File: src/rtl/byte_serializer_pkg.sv
// Shared types and defaults for the byte serializer.
// Holds the FSM state encoding and the default word width.
package byte_serializer_pkg;

  localparam int DEF_WIDTH = 8;

  typedef enum logic {
    IDLE  = 1'b0,
    SHIFT = 1'b1
  } state_t;

endpackage

File: src/rtl/byte_serializer.sv
// Parallel-to-serial converter with a one-word holding register.
// Words stream back-to-back when the hold register is refilled in time.
module byte_serializer
  import byte_serializer_pkg::*;
#(
  parameter int WIDTH     = DEF_WIDTH,
  parameter int MSB_FIRST = 1
) (
  input  logic             clk,
  input  logic             reset,
  input  logic [WIDTH-1:0] din,
  input  logic             din_valid,
  output logic             din_ready,
  output logic             dataout,
  output logic             dout_valid,
  output logic             last,
  output logic             busy,
  output logic [15:0]      word_count
);

  localparam int CW = (WIDTH > 1) ? $clog2(WIDTH) : 1;

  state_t           r_state;
  logic             r_hold_full;
  logic [WIDTH-1:0] r_hold;
  logic [WIDTH-1:0] r_shift;
  logic [CW-1:0]    r_cnt;
  logic [15:0]      r_word_count;

  logic w_shifting;
  logic w_last;
  logic w_accept;
  logic w_load;
  logic w_bit;

  assign w_shifting = (r_state == SHIFT);
  assign w_last     = w_shifting && (r_cnt == CW'(WIDTH - 1));
  assign w_accept   = din_valid && !r_hold_full;
  assign w_load     = r_hold_full && (!w_shifting || w_last);
  assign w_bit      = (MSB_FIRST != 0) ? r_shift[WIDTH-1]
                                       : r_shift[0];

  assign din_ready  = !r_hold_full;
  assign dataout    = w_shifting && w_bit;
  assign dout_valid = w_shifting;
  assign last       = w_last;
  assign busy       = w_shifting || r_hold_full;
  assign word_count = r_word_count;

  always_ff @(posedge clk) begin
    if (reset) begin
      r_state      <= IDLE;
      r_hold_full  <= 1'b0;
      r_hold       <= '0;
      r_shift      <= '0;
      r_cnt        <= '0;
      r_word_count <= '0;
    end else begin
      if (w_accept) begin
        r_hold <= din;
      end
      // accept wins on the flag; ready gating keeps it disjoint from load
      if (w_accept) begin
        r_hold_full <= 1'b1;
      end else if (w_load) begin
        r_hold_full <= 1'b0;
      end

      unique case (r_state)
        IDLE: begin
          if (r_hold_full) begin
            r_state <= SHIFT;
            r_shift <= r_hold;
            r_cnt   <= '0;
          end
        end
        SHIFT: begin
          if (w_last) begin
            r_word_count <= r_word_count + 16'd1;
            if (r_hold_full) begin
              r_shift <= r_hold;
              r_cnt   <= '0;
            end else begin
              r_state <= IDLE;
            end
          end else begin
            r_cnt <= r_cnt + CW'(1);
            if (MSB_FIRST != 0) begin
              r_shift <= r_shift << 1;
            end else begin
              r_shift <= r_shift >> 1;
            end
          end
        end
        default: r_state <= IDLE;
      endcase
    end
  end

endmodule

File: config.mk
export PLATFORM = ihp-sg13g2
export DESIGN_NAME = byte_serializer
export DESIGN_NICKNAME = d
export VERILOG_FILES = /design/src/rtl/byte_serializer_pkg.sv /design/src/rtl/byte_serializer.sv
export SDC_FILE = /design/constraint.sdc
export NUM_CORES = 1
export LEC_CHECK = 0
export BUFFER_PORTS_ARGS = -buffer_cell sg13g2_buf_1
export CORE_MARGIN = 18
export CORE_UTILIZATION = 35
export DETAILED_ROUTE_END_ITERATION = 10
export GPL_ROUTABILITY_DRIVEN = 0
export MAX_ROUTING_LAYER = Metal4
export PLACE_DENSITY = 0.54
export REMOVE_ABC_BUFFERS = 1
export SYNTH_ARGS = -nofsm -noshare
export SYNTH_HDL_FRONTEND = slang
export SYNTH_SLANG_ARGS = --single-unit
File: constraint.sdc
create_clock -name clk -period 3 [get_ports clk]
set_input_delay 0.9 -clock clk [delete_from_list [all_inputs] [get_ports clk]]
set_output_delay 0.9 -clock clk [all_outputs]
set_load 0.02 [all_outputs]
; ---- Word level (Yosys, flattened, before mapping)
; Cells that the tools add are included.
[totals]
romBits = 0
latchBits = 0
ram_bits = 0
output_inout_bits = 21
inputBits = 11
mem_count = 0
ff_bits = 37
wordCells = 31
[op_classes]
div_mod_pow = 0
n_shift = 0
addsub = 2
order_cmp = 0
muxes = 11
n_eq_ne = 1
mul = 0
n_bitwise = 1
n_reduce_logical = 10
[ops]
columns = cell, n
row1 = "16-bit by 1-bit adder with 16-bit output, second input constant", 1
row2 = 8-bit 2-to-1 mux, 2
row3 = 8-bit one-hot mux with 2 select lines, 1
row4 = 3-bit 2-to-1 mux, 2
row5 = 3-bit one-hot mux with 2 select lines, 1
row6 = 1-bit logical AND, 4
row7 = 1-bit 2-to-1 mux, 4
row8 = "3-bit by 1-bit adder with 3-bit output, second input constant", 1
row9 = "3-bit equality test, second input constant", 1
row10 = 1-bit zero test, 2
row11 = 1-bit logical OR, 2
row12 = 1-bit one-hot mux with 2 select lines, 1
row13 = 2-bit AND reduction, 1
row14 = 2-bit nonzero test, 1
row15 = 1-bit inverter, 1

; ---- Depth between registers and ports, before layout
[logic_depth]
word_depth = 6
depth_mapped = 7
mapped_depth_nobuf = 5

; ---- Least setup slack after synthesis
; Ideal clock, no wire load.
[synth_timing]
path_type = flip-flop to output port
startpoint = register r_state, in the netlist dout_valid
endpoint = output last
n_path_buf = 2
stages_incl_launch_ff = 5
required_ns = 2.100
path_slack_ns = 1.405
t_arrival_ns = 0.695
path_cell_list = dfrbpq_1 buf_8 nand4_1 buf_4 inv_1
[synth_via]
elab_chain_len = 1
[synth_rtl]
columns = element, line
row1 = from (decl), byte_serializer.sv:23  ; state_t r_state;
row2 = from (signal assigned), byte_serializer.sv:52  ; r_state <= IDLE;
row3 = from (signal assigned), byte_serializer.sv:72  ; r_state <= SHIFT;
row4 = from (signal assigned), byte_serializer.sv:84  ; r_state <= IDLE;
row5 = 1-bit logical AND, byte_serializer.sv:37  ; assign w_last = w_shifting && (r_cnt == CW'(WIDTH - 1));
row6 = to (decl), byte_serializer.sv:16  ; output logic last,
; No other way between the ends.

; ---- Final worst setup path
; Ends and elaborated chain as after synthesis.

==> summary.md <==
| Metric | Value |
|---|---|
| Final net count | `around 290` |
| Ratio of cells with drive above 1 in the final layout | `0.0400` |
| Max clock buf depth | `2` |
| Well Taps | `0` |
| R2R setup slack | `1.66 ns` |
| Worst Skew | `0.00261 ns` |
| # IOs | `32` |
| CTS tree | `done` |
| RR Startpoint | `dout_valid$_SDFF_PP0_` |
| Pins over their fanout limit | `0` |
| Max-slew violations | `0` |
| Setup CP Type | `reg2out` |
| Clock sink total | `37` |
| Chip width | `134 um` |
| Via density | `5.32` |
| Worst EP required | `roughly 2.1 ns` |
| Clk slew on worst S/H paths | `roughly 0.04 ns` |
| Achievable clock frequency | `535 MHz` |
| Final Hold Violating Endpoints | `0` |
| VDD IR max | `roughly 1600 uV` |
| Largest net degree at the start of global routing | `9` |
| Crit. End Element | `primary output` |
| Std cell rows | `25` |
| N_diodes | `0` |
| Netlist cell types | `28` |
| Antenna Nets Post-Route | `0` |
| Most frequent cells in the layout | `43 x buf_1, 37 x dfrbpq_1, 37 x tiehi` |
| Final min period | `1.87 ns` |
| Clk Tree Root Cell | `buf_4` |
| Pwr/cell area | `247 nW/um^2` |
| Worst-Skew Late Latency | `0.22 ns` |
| CTS Buf Count | `9` |
| Relative slew slack | `0.870` |
| Status | `completed` |
| Fin crit share | `0.623` |
| CP startpoint | `dout_valid$_SDFF_PP0_` |
| Worst-Margin Slew | `0.327 ns` |
| CTS Hold Bufs | `0` |
| YS warnings | `1` |
| Startpoint Class | `register` |
| WL final | `around 5700 um` |
| Commonest non-fill, non-tap cell in the layout | `buf_1` |
| Number of global-route vias before repair | `~1,600` |
| Synth Area per Inst | `17.0 sq um` |
| Core Util, Final | `0.429` |
| Antenna violations before repair | `0` |
| Starting density of the core | `0.363` |
| Unrepaired setup endpoints after global routing | `no` |
| Max_cap viols | `0` |
| Hold WC Path Type | `reg2reg` |
| HPWL after DPL | `4260 um` |
| Total grt overflow | `0` |
| Post_cts resized | `0` |
| Port buffer count | `31` |
| Crit path max fanout | `8` |
| Setup violators final | `0` |
| Count of state elements after synthesis | `37` |
| Core area | `9160 sq um` |
| DR WL/cell | `20.7 um` |
| Most used DFF post-synth | `dfrbpq_1` |
| Post-Route Setup TNS | `0 ns` |
| First-pass iteration count of the detailed router | `4` |
| Die Ht | `134 um` |
| Drc violations | `0` |
| Die ar. | `17,800 sq um` |
| Mapped Area | `approximately 3300 sq um` |
| Total vias in the final route | `1,462` |
| Leak | `333 nW` |
| Total GRT Usage | `0.0665` |
| Worst hold start | `r_hold[4]$_SDFFE_PP0P_` |
| Fillers | `585` |
| Initial DRC count | `86` |
| Total setup buffers inserted after CTS | `0` |
| CP arrival | `0.97 ns` |
| First-pass GRT wire length | `between 9000 and 10,000 um` |
| Htree depth | `3` |
| Layout area overhead | `18.1%` |
| Sequential area share after synthesis | `0.545` |
| Synthesized instance count | `196` |
==> metal layers <==
| metal | vias up | GRT usage | wire length, um |
|---|---|---|---|
| Metal1 | 822 | - | - |
| Metal2 | 623 | 0.122 | 3110 |
| Metal3 | 17 | 0.0750 | 2520 |
| Metal4 | 0 | 0 | 50 |
| Metal5 | - | - | 0 |
==> layout make-up <==
class                      instances  area, sq um  share of cell area
multi-input combinational        139         1350               0.344
inverter                           7         38.1             0.00970
tie                               37          269              0.0683
timing repair buffer              43          312              0.0794
sequential                        37         1810               0.461
clock buffer                       9          131              0.0332
clock inverter                     3         16.3             0.00416
==> metrics by stage <==
stage / power (mW) / setup slack (ns) / cell area, sq um / cells / hold WS, ns
2_1_floorplan: 0.731 / 1.09 / 3470 / 220 / 0.270
3_3_place_gp: 0.753 / 1.25 / 3780 / 263 / 0.293
3_5_place_dp: 0.753 / 1.24 / 3780 / 263 / 0.292
4_1_cts: 0.981 / 1.10 / 3930 / 275 / 0.304
5_1_grt: 1.01 / 1.00 / 3930 / 275 / 0.324
6_report: 0.970 / 1.13 / 3930 / 275 / 0.304
==> critical path: stages (launching register included) <==
cell and delay, ns:
dfrbpq_1 0.25, nand4_1 0.17, inv_1 0.16, buf_1 0.16
==> power by group <==
part	switching, mW	internal (mW)
sequential	0.00738	0.687
combinational	0.0323	0.0180
clock	0.112	0.113
total	0.152	0.818
==> worst paths after layout <==
kind | end | depth (start not counted)
setup / recovery | last | 3
hold / removal | r_hold[4]$_SDFFE_PP0P_ | 2
setup reg to reg | word_count[15]$_SDFFE_PP0P_ | 5
hold reg to reg | r_hold[4]$_SDFFE_PP0P_ | 2
==> cell families (layout without fill, tap and decap cells) <==
group | Yosys count | after routing | synth area share
and+or+nand+nor | 93 | 93 | 0.248
muxes | 1 | 1 | 0.00545
AOI/OAI and AO/OA | 34 | 34 | 0.105
DFF | 37 | 37 | 0.545
other | 1 | 37 | 0.00218
buffers and inverters | 19 | 62 | 0.0469
xor gates and xnor gates | 11 | 11 | 0.0480
==> flip-flops by register name, summed over array words and instances, names as in the netlist <==
name	flops
dout_valid	1
r_cnt	3
r_hold	8
r_shift	8
r_hold_full	1
word_count	16
==> synthesized netlist by cell type (2+ instances only) <==
master    count  area share
a21oi_1      20       0.055
a221oi_1      7       0.031
and2_1        3      0.0082
and3_1        2      0.0076
buf_1         9       0.020
buf_4         2      0.0087
dfrbpq_1     37        0.54
inv_1         7       0.011
nand2_1      23       0.050
nand3_1       7       0.019
nand3b_1      2      0.0076
nand4_1       6       0.020
nor2_1       21       0.046
nor2b_1      10       0.027
nor3_1       11       0.030
nor4_1        2      0.0065
o21ai_1       6       0.016
or3_1         2      0.0076
xnor2_1       8       0.035
xor2_1        3       0.013
No activity file was read; power rests on OpenSTA's default activity.
